`src/rtl/uart_rx_if.sv`:
```
// Serial-receive bundle: pin input plus the byte/strobe/error outputs of uart_rx.
// master = pin/consumer side, slave = the receiver.
interface uart_rx_if;
    logic       rx;
    logic       stb;
    logic [7:0] data;
    logic       err;

    modport master (output rx, input stb, input data, input err);
    modport slave  (input rx, output stb, output data, output err);
endinterface

```
`src/rtl/uart_rx.sv`:
```
// 8N1 UART receiver, fixed baud; optional 3-sample majority vote under UART_RX_MAJORITY_EN.
// Pin edge to stb = 2+H+9N+1 cycles; no backpressure, stb/err are single-cycle pulses.
module uart_rx #(
    parameter int pTicksPerBaud = 104
) (
    input  logic      i_clk,
    input  logic      i_rst,
    uart_rx_if.slave  bus
);

    localparam int N  = pTicksPerBaud;
    localparam int H  = N / 2;
    localparam int CW = $clog2(N);

    typedef enum logic [2:0] {
        ST_IDLE,
        ST_START,
        ST_DATA,
        ST_STOP,
        ST_BREAK
    } state_t;

    state_t          r_state;
    logic            r_sync1;
    logic            r_sync2;
    logic [CW-1:0]   r_baud_cnt;
    logic [2:0]      r_bit_idx;
    logic [7:0]      r_shift;
    logic [7:0]      r_data;
    logic            r_stb;
    logic            r_err;

    logic            w_rx_s;
    logic            w_s;
    logic            w_half;
    logic            w_full;

    assign w_rx_s = r_sync2;
    assign w_half = (r_baud_cnt == CW'(H - 1));
    assign w_full = (r_baud_cnt == CW'(N - 1));

`ifdef UART_RX_MAJORITY_EN
    // Two previous rx_s values; the vote window ends on the sample instant itself.
    logic [1:0] r_hist;

    always_ff @(posedge i_clk) begin
        if (i_rst) begin
            r_hist <= 2'b11;
        end else begin
            r_hist <= {r_hist[0], r_sync2};
        end
    end

    assign w_s = (r_sync2 & r_hist[0]) | (r_sync2 & r_hist[1]) | (r_hist[0] & r_hist[1]);
`else
    assign w_s = w_rx_s;
`endif

    always_ff @(posedge i_clk) begin
        if (i_rst) begin
            r_sync1    <= 1'b1;
            r_sync2    <= 1'b1;
            r_state    <= ST_IDLE;
            r_baud_cnt <= '0;
            r_bit_idx  <= '0;
            r_shift    <= '0;
            r_data     <= '0;
            r_stb      <= 1'b0;
            r_err      <= 1'b0;
        end else begin
            r_sync1 <= bus.rx;
            r_sync2 <= r_sync1;
            r_stb   <= 1'b0;
            r_err   <= 1'b0;

            if (r_state != ST_IDLE && r_state != ST_BREAK) begin
                r_baud_cnt <= r_baud_cnt + CW'(1);
            end

            case (r_state)
                ST_IDLE: begin
                    // Level-triggered: a line already low starts a frame.
                    if (!w_rx_s) begin
                        r_baud_cnt <= '0;
                        r_state    <= ST_START;
                    end
                end
                ST_START: begin
                    if (w_half) begin
                        r_baud_cnt <= '0;
                        if (w_s) begin
                            r_state <= ST_IDLE;
                        end else begin
                            r_bit_idx <= '0;
                            r_state   <= ST_DATA;
                        end
                    end
                end
                ST_DATA: begin
                    if (w_full) begin
                        r_baud_cnt <= '0;
                        r_shift    <= {w_s, r_shift[7:1]};
                        r_bit_idx  <= r_bit_idx + 3'd1;
                        if (r_bit_idx == 3'd7) begin
                            r_state <= ST_STOP;
                        end
                    end
                end
                ST_STOP: begin
                    // Leaving at mid-stop leaves room to catch a back-to-back start bit.
                    if (w_full) begin
                        r_baud_cnt <= '0;
                        if (w_s) begin
                            r_data  <= r_shift;
                            r_stb   <= 1'b1;
                            r_state <= ST_IDLE;
                        end else begin
                            r_err   <= 1'b1;
                            r_state <= ST_BREAK;
                        end
                    end
                end
                ST_BREAK: begin
                    if (w_rx_s) begin
                        r_state <= ST_IDLE;
                    end
                end
                default: begin
                    r_state <= ST_IDLE;
                end
            endcase
        end
    end

    assign bus.stb  = r_stb;
    assign bus.err  = r_err;
    assign bus.data = r_data;

endmodule
```
`src/flat_wrapper.sv`:
```
// flat-port wrapper written by rule: the top's interface ports become plain ports
module uart_rx_flat 
#(
    parameter int pTicksPerBaud = 104
)
  (i_clk, i_rst, bus_rx, bus_stb, bus_data, bus_err);
  uart_rx_if bus_i ();
  input  logic i_clk;
  input  logic i_rst;
  input wire logic [$bits(bus_i.rx)-1:0] bus_rx;
  output wire logic [$bits(bus_i.stb)-1:0] bus_stb;
  output wire logic [$bits(bus_i.data)-1:0] bus_data;
  output wire logic [$bits(bus_i.err)-1:0] bus_err;
  assign bus_i.rx = bus_rx;
  assign bus_stb = bus_i.stb;
  assign bus_data = bus_i.data;
  assign bus_err = bus_i.err;
  uart_rx #(.pTicksPerBaud(pTicksPerBaud)) u_core (.i_clk(i_clk), .i_rst(i_rst), .bus(bus_i));
endmodule
```
`config.mk`:
```
export PLATFORM = ihp-sg13g2
export DESIGN_NAME = uart_rx_flat
export DESIGN_NICKNAME = d
export VERILOG_FILES = /design/src/rtl/uart_rx_if.sv /design/src/rtl/uart_rx.sv /design/src/flat_wrapper.sv
export SDC_FILE = /design/constraint.sdc
export NUM_CORES = 1
export LEC_CHECK = 0
export BUFFER_PORTS_ARGS = -buffer_cell sg13g2_buf_2
export CORE_MARGIN = 18
export CORE_UTILIZATION = 63
export DETAILED_ROUTE_END_ITERATION = 8
export PLACE_DENSITY = 0.82
export SYNTH_ARGS = -nofsm -noshare
export SYNTH_HDL_FRONTEND = slang
export SYNTH_SLANG_ARGS = --single-unit
```
`constraint.sdc`:
```
create_clock -name i_clk -period 2.6 [get_ports i_clk]
set_input_delay 0.52 -clock i_clk [delete_from_list [all_inputs] [get_ports i_clk]]
set_output_delay 0.52 -clock i_clk [all_outputs]
set_load 0.05 [all_outputs]
```
# Yosys cells after proc, flatten, opt, wreduce, memory -nomap -nowiden
# Index checks and enable logic that the tools add are counted.
[word_totals] reg_bits=33 input_bits=3 output_inout_bits=10 wordCells=58
[classes] n_addsub=2 eq_ne=15 n_mux=20 n_bitwise=2 reduce_logical=10
[op_table] op="$mux 3" n=10
[op_table] op="$mux 7" n=4
[op_table] op="$pmux 7 s3" n=1
[op_table] op="$pmux 3 s5" n=1
[op_table] op="$ne 2x1->1 const B" n=5
[op_table] op="$add 7x1->7 const B" n=1
[op_table] op="$eq 7x6->1 const B" n=1
[op_table] op="$eq 7x7->1 const B" n=1
[op_table] op="$eq 3x2->1 const B" n=2
[op_table] op="$eq 3x3->1 const B" n=2
[op_table] op="$pmux 3 s2" n=1
[op_table] op="$reduce_and 6->1" n=1
[op_table] op="$ne 2x2->1 const B" n=2
[op_table] op="$reduce_and 4->1" n=1
[op_table] op="$add 3x1->3 const B" n=1
[op_table] op="$eq 3x1->1 const B" n=1
[op_table] op="$logic_not 3->1" n=1
[op_table] op="$ne 3x3->1 const B" n=1
[op_table] op="$reduce_and 3->1" n=1
[op_table] op="$reduce_bool 3->1" n=1
[op_table] op="$reduce_or 3->1" n=1
[op_table] op="$mux 1" n=2
[op_table] op="$mux 2" n=1
[op_table] op="$not 1->1" n=2
[op_table] op="4 further kinds" n=4

# Logic depth before layout (Yosys ltp)
# Gate-level depths: netlist of the first run.
[logic_depth] word_depth=5 ltp_mapped=7 mapped_depth_nobuf=5

# Least setup slack after synthesis of the first run
# OpenSTA, ideal clock, no wires.
[synth_path] path_type="register -> register" start="register u_core.r_baud_cnt[2]" end="register u_core.r_bit_idx[1]" setup_ns=0.126 t_arrival_ns=1.027 required_time_ns=2.474 path_slack_ns=1.448 path_stages_with_launch=7 n_path_buf=1 period_less_slack_ns=1.152 path_cell_list="dfrbpq_1 > nand3b_1 > or3_1 > buf_4 > nor3_2 > a21oi_2 > nor3_2"
[synth_via] elab_chain_cells=3 elab_cells_between_ends=5 classes_between="eq/ne: 4; reduce/logical: 1"
[synth_rtl] item="from (decl)" line="uart_rx.sv:26" source="logic [CW-1:0] r_baud_cnt;"
[synth_rtl] item="from (signal assigned)" line="uart_rx.sv:77" source="r_baud_cnt <= r_baud_cnt + CW'(1);"
[synth_rtl] item="$eq 7x7->1 or $eq 7x6->1 (tied branches)" line="uart_rx.sv:40, uart_rx.sv:39"
[synth_rtl] item="$ne 2x1->1 (no source line)"
[synth_rtl] item="$reduce_and 4->1 (no source line) (*)"
[synth_rtl] item="to (signal assigned)" line="uart_rx.sv:103" source="r_bit_idx <= r_bit_idx + 3'd1;"
[synth_rtl] item="to (decl)" line="uart_rx.sv:27" source="logic [2:0] r_bit_idx;"
# Every way passes the cells marked *; elsewhere a longest branch is shown, timed or not.
# A chain may end at the register's enable or synchronous reset.

# Worst setup path in the final report of the first run
[layout_path] start="register u_core.r_baud_cnt[2]" end="register u_core.r_shift[4]"
[layout_via] elab_chain_cells=2
[layout_rtl] item="$eq 7x7->1" line="uart_rx.sv:40" source="assign w_full = (r_baud_cnt == CW'(N - 1));"
[layout_rtl] item="$reduce_and 2->1 (no source line)"
[layout_rtl] item="to (signal assigned)" line="uart_rx.sv:102" source="r_shift <= {w_s, r_shift[7:1]};"
[layout_rtl] item="to (decl)" line="uart_rx.sv:28" source="logic [7:0] r_shift;"
# No other way between the ends.

==> results of run 1 <==
## through the flow
stage	hold WS, ns	utilization, %	power, W
5_1_grt	0.299	77.1	0.000929
2_1_floorplan	0.266	-	0.000710
3_5_place_dp	0.272	74.3	0.000713
6_report	0.288	77.1	0.000892
4_1_cts	0.292	77.1	0.000898
3_3_place_gp	0.268	74.3	0.000712
## critical path, stage by stage (launching register included)
cell and delay [ns]:
dfrbpq_1 0.27, nand3b_1 0.21, or3_1 0.27, nor3_2 0.13
buf_1 0.18, nand2_1 0.08, a21oi_1 0.09
## cells by family (layout without fill, tap and decap cells)
family / Yosys count / count (layout) / synth area share [%]
muxes: 1 / 1 / 0.618
and+or+nand+nor: 88 / 88 / 26.8
AOI/OAI and AO/OA: 28 / 28 / 9.21
other: 1 / 33 / 0.247
buffers and inverters: 14 / 42 / 4.58
xor gates and xnor gates: 7 / 7 / 3.46
DFF: 33 / 33 / 55.1
## path summary, 6_finish.rpt
path / slack, ns / end / startpoint / cells after the start
worst max-delay path: 1.24 / u_core.r_shift[4] / u_core.r_baud_cnt[2] / 6
worst min-delay path: 0.29 / u_core.r_sync2 / u_core.r_sync1 / 1
worst min register to register: 0.29 / u_core.r_sync2 / u_core.r_sync1 / 1
worst max register to register: 1.24 / u_core.r_shift[4] / u_core.r_baud_cnt[2] / 6
## routing by layer
| metal | global-route usage [%] | part of all wire, % |
|---|---|---|
| Metal5 | 0 | 0 |
| Metal4 | 0 | 2.7 |
| Metal3 | 9.90 | 44 |
| Metal2 | 17.1 | 54 |
## cell usage after synthesis, drive strengths merged (2+ instances only)
master	number
a21oi	21
a22oi	3
buf	8
dfrbpq	33
inv	6
nand2	31
nand2b	13
nand3	3
nand3b	2
nand4	2
nor2	13
nor3	11
nor4	2
o21ai	3
or2	4
or3	2
or4	2
xnor2	5
xor2	2
## registers in the layout, indices dropped and copies added (netlist names), 3 cells and up
name,count
u_core.bus.data,8
u_core.r_state,3
u_core.r_baud_cnt,7
u_core.r_shift,8
u_core.r_bit_idx,3
## layout make-up
class,instances,area (µm²),area share (%)
multi-input cells,124,1180,35.1
clock inverters,7,38.1,1.14
repair buffers,20,167,4.98
flip-flops and latches,33,1620,48.2
tie cells,33,240,7.14
clock buffers,9,81.6,2.44
inverters,6,34.5,1.03
## power breakdown
part	total, W	switching [W]	internal, W
clock	0.000189	0.000114	0.0000758
sequential	0.000684	0.00000135	0.000683
combinational	0.0000189	0.0000142	0.00000467
==> run metrics, run 1 <==
yosys warns 1; Syn Inst Count 172; largest net degree at the start of global routing 9; clock tree from TritonCTS built; number of setup buffers added after CTS 0; worst slack, placed 1.27 ns; Site Rows 17; Fmax 0.737 GHz; Finish-stage setup viols 0; Worst-Skew Late Latency 0.24 ns; LEAKAGE around 77 nW; H-Tree Depth 3; Metal4 WL 115 µm; IO Pins 13; grt ovf 0; Nets between 200 and 250; max-slew violation count 0; layout cell share with drive strength beyond 1 11.2%; DIE AREA about 11000 µm²; # clock sinks 33; total of max-cap violations 0; critical path type flip-flop to flip-flop; status complete, no violations; CTS root buf buf_2; HPWL Detailed 3250 µm; WL Metal3 1840 µm; clock transition at the registers of the reported paths 0.05 ns; Yosys reg bits 33; core area around 4300 µm²; top post-synthesis cells by area dfrbpq_1 55%, nand2_1 7.7%, a21oi_1 6.2%, nand2b_1 4.0%, nor2_1 3.2%; gr usage total 6.51%; min-delay worst type flip-flop to flip-flop; Die H 104 µm; vias in the first global route 1328; min cycle time layout 1.36 ns; global-route wire length before repair 7540 µm; unrepaired setup endpoints after global routing false; Clock Tree Buf Depth 2; num tapcells 0; count of cell types in the netlist 32; post-CTS sizing 0; mean routed wirelength per cell ~18 µm; Finished Layout Cells 232; drt first pass iters 4; placed cell area 3230 µm²; critical path fanouts, max 8; fin crit share approximately 52%; critical path required time 2.72 ns; CP Launch Type flip-flop; Num CTS Buffers 9; gpl congestion 0.473; Iteration-0 DRC Markers 116; Initial Util 67.5%; WL final around 4200 µm; Metal2 wire length 2260 µm; Cell Pwr Density about 270 nW/µm²; die width 104 µm; initial antenna violation count 0; Worst-Margin Slew 0.344 ns; area grow syn2layout 14.3%; DR DRC count 0; max-fanout violation count 0; vias per cell 5.38; DR vias 1249; port bufs 12; area leader, netlist dfrbpq_1; synthesized area 2930 µm²; post-synth top area share 55.1%; slew margin rel. 86.3%; setup ws final 1.24 ns; Hold Fails Final Rpt 0; DP Cell Count 216; post-detailed-route count of antenna-violating nets 0; Worst VDD drop 2.74 mV; Antenna diodes 0; top_reg_cell synth dfrbpq_1; Final Cell Area around 3400 µm²; Fillers approximately 180; CP endpoint kind flip-flop; sequential element share of the synthesized area a little under three fifths; syn_area_per_cell 17.1 µm²; Post-Route Skew 0.00717 ns; Worst EP arrival 1.47 ns; most frequent cells in the layout 33 x dfrbpq_1, 33 x tiehi, 31 x nand2_1; hold-fix buffer count after cts 0; setup TNS 0 ns
(Power assumes the default switching activity.)
==> run 2, diff against run 1 <==
--- a/config.mk
+++ b/config.mk
@@ -5,11 +5,12 @@
 export SDC_FILE = /design/constraint.sdc
 export NUM_CORES = 1
 export LEC_CHECK = 0
+export ABC_AREA = 1
 export BUFFER_PORTS_ARGS = -buffer_cell sg13g2_buf_2
 export CORE_MARGIN = 18
-export CORE_UTILIZATION = 63
+export CORE_UTILIZATION = 59
 export DETAILED_ROUTE_END_ITERATION = 8
-export PLACE_DENSITY = 0.82
+export PLACE_DENSITY = 0.77
 export SYNTH_ARGS = -nofsm -noshare
 export SYNTH_HDL_FRONTEND = slang
 export SYNTH_SLANG_ARGS = --single-unit
==> constraint.sdc (replaced) <==
create_clock -name i_clk -period 1.4 [get_ports i_clk]
set_input_delay 0.28 -clock i_clk [delete_from_list [all_inputs] [get_ports i_clk]]
set_output_delay 0.28 -clock i_clk [all_outputs]
set_load 0.05 [all_outputs]
==> run metrics, run 2 <==
status complete, no violations; port bufs 12; yosys warns 1; critical path required time 1.51 ns; area grow syn2layout 15.9%; IO Pins 13; min-delay worst type input pin to flip-flop; layout cell share with drive strength beyond 1 between 10 and 15%; critical path fanouts, max 5; max-slew violation count 0; vias per cell between 5 and 6; Metal2 wire length around 2400 µm; max-fanout violation count 0; core area roughly 5200 µm²; Iteration-0 DRC Markers 90; # clock sinks 33; mean routed wirelength per cell 16.5 µm; largest net degree at the start of global routing 9; NetSw 0.000494 W; H-Tree Depth 3; CTS root buf buf_4; number of setup buffers added after CTS 0; DR DRC count 0; post-synth top area share 51.7%; simple-gate share of the synthesized area between 20% and 30%; DR vias 1385; LEAKAGE ~110 nW; top post-synthesis cells by area dfrbpq_1 52%, nand2_1 7.9%, nor2_1 7.4%, a21oi_1 6.7%, o21ai_1 5.2%; Int Pwr 0.00170 W; num tapcells 0; Worst EP arrival 1.29 ns; Comb pwr share 16.5%; Fmax 0.847 GHz; compound-cell area share of the yosys netlist a little over an eighth; sequential element share of the synthesized area 51.7%; Site Rows 19; Clock Tree Buf Depth 2; most frequent cells in the layout 34 x nand2_1, 33 x inv_1, 33 x dfrbpq_1, 33 x tiehi, 32 x nor2_1; commonest non-fill, non-tap cell in the layout nand2_1; Post-Route Skew about 0.0054 ns; DP Cell Count roughly 260; drt first pass iters 4; WL final 4530 µm; Fillers 261; initial antenna violation count 0; WL Metal3 about 2000 µm; top_reg_cell synth dfrbpq_1; post-detailed-route count of antenna-violating nets 0; clock transition at the registers of the reported paths approximately 0.040 ns; clock tree from TritonCTS built; vias in the first global route 1400; count of cell types in the netlist 23; DIE AREA ~12000 µm²; Hold Fails Final Rpt 0; Initial Util 60.0%; top-count cell post-synth nand2_1; Seq pwr share 61.6%; Die H 109 µm; Metal4 WL 65 µm; area leader, netlist dfrbpq_1; min cycle time layout 1.18 ns; hold depth 2; largest family of logic cells by synthesized area simple AND/OR/NAND/NOR gates; Nets 272; Finish-stage setup viols 0; die width 109 µm; setup TNS 0 ns; Switching Share 22.6%; Yosys reg bits 33; CP endpoint kind flip-flop; unrepaired setup endpoints after global routing false; syn_area_per_cell 14.7 µm²; CP Launch Type flip-flop; slew margin rel. just over 90%; Worst VDD drop between 7 and 8 mV; mux cell area share after synthesis 0%; Commonest cells post-synth 34 x nand2_1, 33 x dfrbpq_1, 32 x nor2_1; post-synthesis xor/xnor area fraction under 10%; critical path type flip-flop to flip-flop; fin crit share 84.3%; Num CTS Buffers 9; Worst-Skew Late Latency between 0.2 and 0.25 ns; Cell Pwr Density 605 nW/µm²; total of max-cap violations 0; Finished Layout Cells 274; grt ovf 0; clock network power share 22.0%; Syn Inst Count between 200 and 250; r2r worst-path depth 7; Worst-Margin Slew 0.233 ns; synthesized area 3120 µm²; hold-fix buffer count after cts 0; gr usage total 5.91%; HPWL Detailed around 3500 µm; Antenna diodes 0; gpl congestion approximately 0.47; global-route wire length before repair between 7000 and 8000 µm; post-CTS sizing 0
[run 2: cell types whose count changed in the layout (fill, tap and decap cells not counted), moves of 4 or more]
cell      change
buf_2         -9
buf_4         +9
inv_1        +21
nand2_2       +4
nand2b_1     -11
nor2_1       +19
nor2_2        +7
nor3_1        -7
o21ai_1      +15
or2_1         -4
[run 2: logic make-up after synthesis]
family | after synthesis
and+or+nand+nor | 95
xor gates and xnor gates | 5
AOI/OAI and AO/OA | 44
buffers and inverters | 35
other | 1
DFF | 33
[run 2: area by class of cell]
cell class / instances / area (µm²) / area share, %
Sequential cell: 33 / 1620 / 44.7
Multi-Input combinational cell: 144 / 1270 / 35.1
Tie cell: 33 / 240 / 6.62
Inverter: 30 / 171 / 4.71
Timing Repair Buffer: 18 / 152 / 4.21
Clock buffer: 9 / 131 / 3.61
Clock inverter: 7 / 38.1 / 1.05
[run 2: power groups by stage]
stage	clock [W]	combinational (W)	sequential (W)
after floorplan	0	0.000312	0.00135
after global routing	0.000547	0.000404	0.00135
after CTS	0.000501	0.000357	0.00135
after global placement	0	0.000347	0.00136
after detailed placement	0	0.000355	0.00136
final	0.000481	0.000361	0.00135
[run 2: layer usage]
metal | global-route usage [%] | share of wire (%) | up-vias
Metal5 | 0 | 0 | -
Metal4 | 0 | 1.4 | 0
Metal3 | 9.07 | 45 | 12
Metal2 | 15.4 | 54 | 596
Metal1 | - | - | 777
[run 2: path summary, 6_finish.rpt]
| kind | from | endpoint | slack [ns] |
|---|---|---|---|
| max | u_core.r_state[1] | u_core.r_baud_cnt[6] | 0.22 |
| min | bus_rx | u_core.r_sync1 | 0.22 |
| max reg2reg | u_core.r_state[1] | u_core.r_baud_cnt[6] | 0.22 |
| min reg2reg | u_core.r_sync1 | u_core.r_sync2 | 0.26 |
[run 2: per-stage QoR]
stage	setup slack [ns]	instance area [µm²]	utilization [%]	hold slack, ns	total power [W]
after floorplan	0.470	3360	-	0.253	0.00166
after global placement	0.263	3450	66.3	0.259	0.00171
after detailed placement	0.249	3450	66.3	0.256	0.00172
after CTS	0.229	3620	69.5	0.203	0.00220
after global routing	0.0842	3620	69.5	0.192	0.00230
final	0.219	3620	69.5	0.216	0.00219
[run 2: worst max-delay path, cell delays in order, from the launching register on]
cell	delay, ns
dfrbpq_1	0.23
buf_1	0.17
nor2_2	0.09
nor2_2	0.10
nand4_1	0.23
nor2_2	0.09
xnor2_1	0.10
nor2_1	0.05
==> run 3, diff against run 2 <==
==> constraint.sdc (replaced) <==
create_clock -name i_clk -period 1.2 [get_ports i_clk]
set_input_delay 0.24 -clock i_clk [delete_from_list [all_inputs] [get_ports i_clk]]
set_output_delay 0.24 -clock i_clk [all_outputs]
set_load 0.05 [all_outputs]
==> run metrics, run 3 (synthesis results as in run 2) <==
setup ws final 0.108 ns; global-route wire length before repair approximately 8000 µm; clock transition at the registers of the reported paths 0.04 ns; Worst EP arrival 1.18 ns; Worst path slowest cell dfrbpq_1; Worst-Margin Slew 0.265 ns; crit-path cells nand2_2, nor2_2, nand4_1, buf_2, o21ai_1, a21oi_1; min-delay worst type input pin to flip-flop; grt ovf 0; commonest non-fill, non-tap cell in the layout nand2_1; min cycle time layout 1.09 ns; Post-Route Skew 0.00720 ns; initial antenna violation count 0; hold-fix buffer count after cts 0; DP Cell Count 260; critical path type flip-flop to flip-flop; largest net degree at the start of global routing 9; gr usage total 6.01%; LEAKAGE 108 nW; Metal4 WL approximately 90 µm; drt first pass iters 4; CP top delay family simple AND/OR/NAND/NOR gates; unrepaired setup endpoints after global routing false; port bufs 12; post-detailed-route count of antenna-violating nets 0; crit-path max cell delay 0.23 ns; Worst-Skew Late Latency around 0.22 ns; Finished Layout Cells 277; setup TNS 0 ns; Clock Tree Buf Depth 2; clock tree from TritonCTS built; DR DRC count 0; HPWL Detailed 3630 µm; Fmax 0.916 GHz; Hold Fails Final Rpt 0; max-fanout violation count 0; gpl congestion 0.463; Metal2 wire length 2680 µm; IO Pins 13; Finish-stage setup viols 0; vias per cell 5.03; status complete, no violations; area grow syn2layout 16.9%; CP Launch Type flip-flop; Iteration-0 DRC Markers between 50 and 60; # clock sinks 33; Die H 109 µm; Initial Util 60.0%; DIE AREA 11800 µm²; total of max-cap violations 0; critical path fanouts, max 7; DR vias 1393; max-slew violation count 0; slew margin rel. 89.4%; most frequent cells in the layout 34 x nand2_1, 33 x inv_1, 33 x tiehi; Cell Pwr Density roughly 700 nW/µm²; Site Rows 19; fin crit share 91.0%; Buf/Inv on CP 1; CP endpoint kind flip-flop; Antenna diodes 0; CTS root buf buf_4; num tapcells 0; mean routed wirelength per cell 17.2 µm; die width 109 µm; Worst VDD drop between 9 and 10 mV; WL Metal3 between 1500 and 2000 µm; Num CTS Buffers 9; final hold slack between 0.15 and 0.2 ns; vias in the first global route 1420; H-Tree Depth 3; Nets 275; WL final 4760 µm; worst slack, placed 0.0897 ns; layout cell share with drive strength beyond 1 15.5%; critical path required time about 1.3 ns; core area 5210 µm²
-- run 3: changes by cell type in the layout (fill, tap and decap cells not counted) --
cell / change
dfrbpq_2: +1
dfrbpq_1: -1
nor3_2: +1
nor3_1: -1
buf_1: +2
buf_2: +1
-- run 3: per-stage QoR --
stage | cell area (µm²) | utilization (%) | power (W)
5_1_grt | 3650 | 70.2 | 0.00267
2_1_floorplan | 3360 | - | 0.00194
4_1_cts | 3630 | 69.8 | 0.00256
3_5_place_dp | 3470 | 66.6 | 0.00200
3_3_place_gp | 3470 | 66.6 | 0.00200
6_report | 3650 | 70.2 | 0.00256
-- run 3: what timing repair did --
| item | 4_1_cts | 5_1_grt |
|---|---|---|
| endpoints found under the setup margin | 0 | 10 |
| resized for setup | 0 | 3 |
| hold endpoints to repair | 0 | 0 |
| setup buffers | 0 | 1 |
-- run 3: area by class of cell --
cell class,instances,area (µm²)
clock buffer,9,131
clock inverter,7,38.1
fill,277,1550
inverter,30,171
multi-input combinational,144,1280
sequential,33,1620
tie,33,240
timing repair buffer,21,176
-- run 3: path summary, 6_finish.rpt --
check | cells after the start | slack (ns) | startpoint | end
max | 6 | 0.11 | u_core.r_baud_cnt[0] | u_core.bus.data[1]
min | 2 | 0.19 | i_rst | u_core.r_state[2]
max reg2reg | 6 | 0.11 | u_core.r_baud_cnt[0] | u_core.bus.data[1]
min reg2reg | 1 | 0.27 | u_core.r_sync1 | u_core.r_sync2
-- run 3: worst reg2reg max path: stages, from the launching register on --
cell,delay (ns)
dfrbpq_1,0.23
nand2_2,0.12
nor2_2,0.13
nand4_1,0.13
buf_2,0.14
o21ai_1,0.14
a21oi_1,0.07
-- run 3: power by group --
part / internal, W / switching (W)
Clock: 0.000292 / 0.000277
Sequential: 0.00154 / 0.0000365
Combinational: 0.000147 / 0.000264
Total: 0.00198 / 0.000577
-- run 3: layer usage --
metal	up-vias	share of wire (%)	GRT usage (%)
Metal1	787	-	-
Metal2	587	56	15.6
Metal3	19	42	9.28
Metal4	0	1.9	0
Metal5	-	0	0
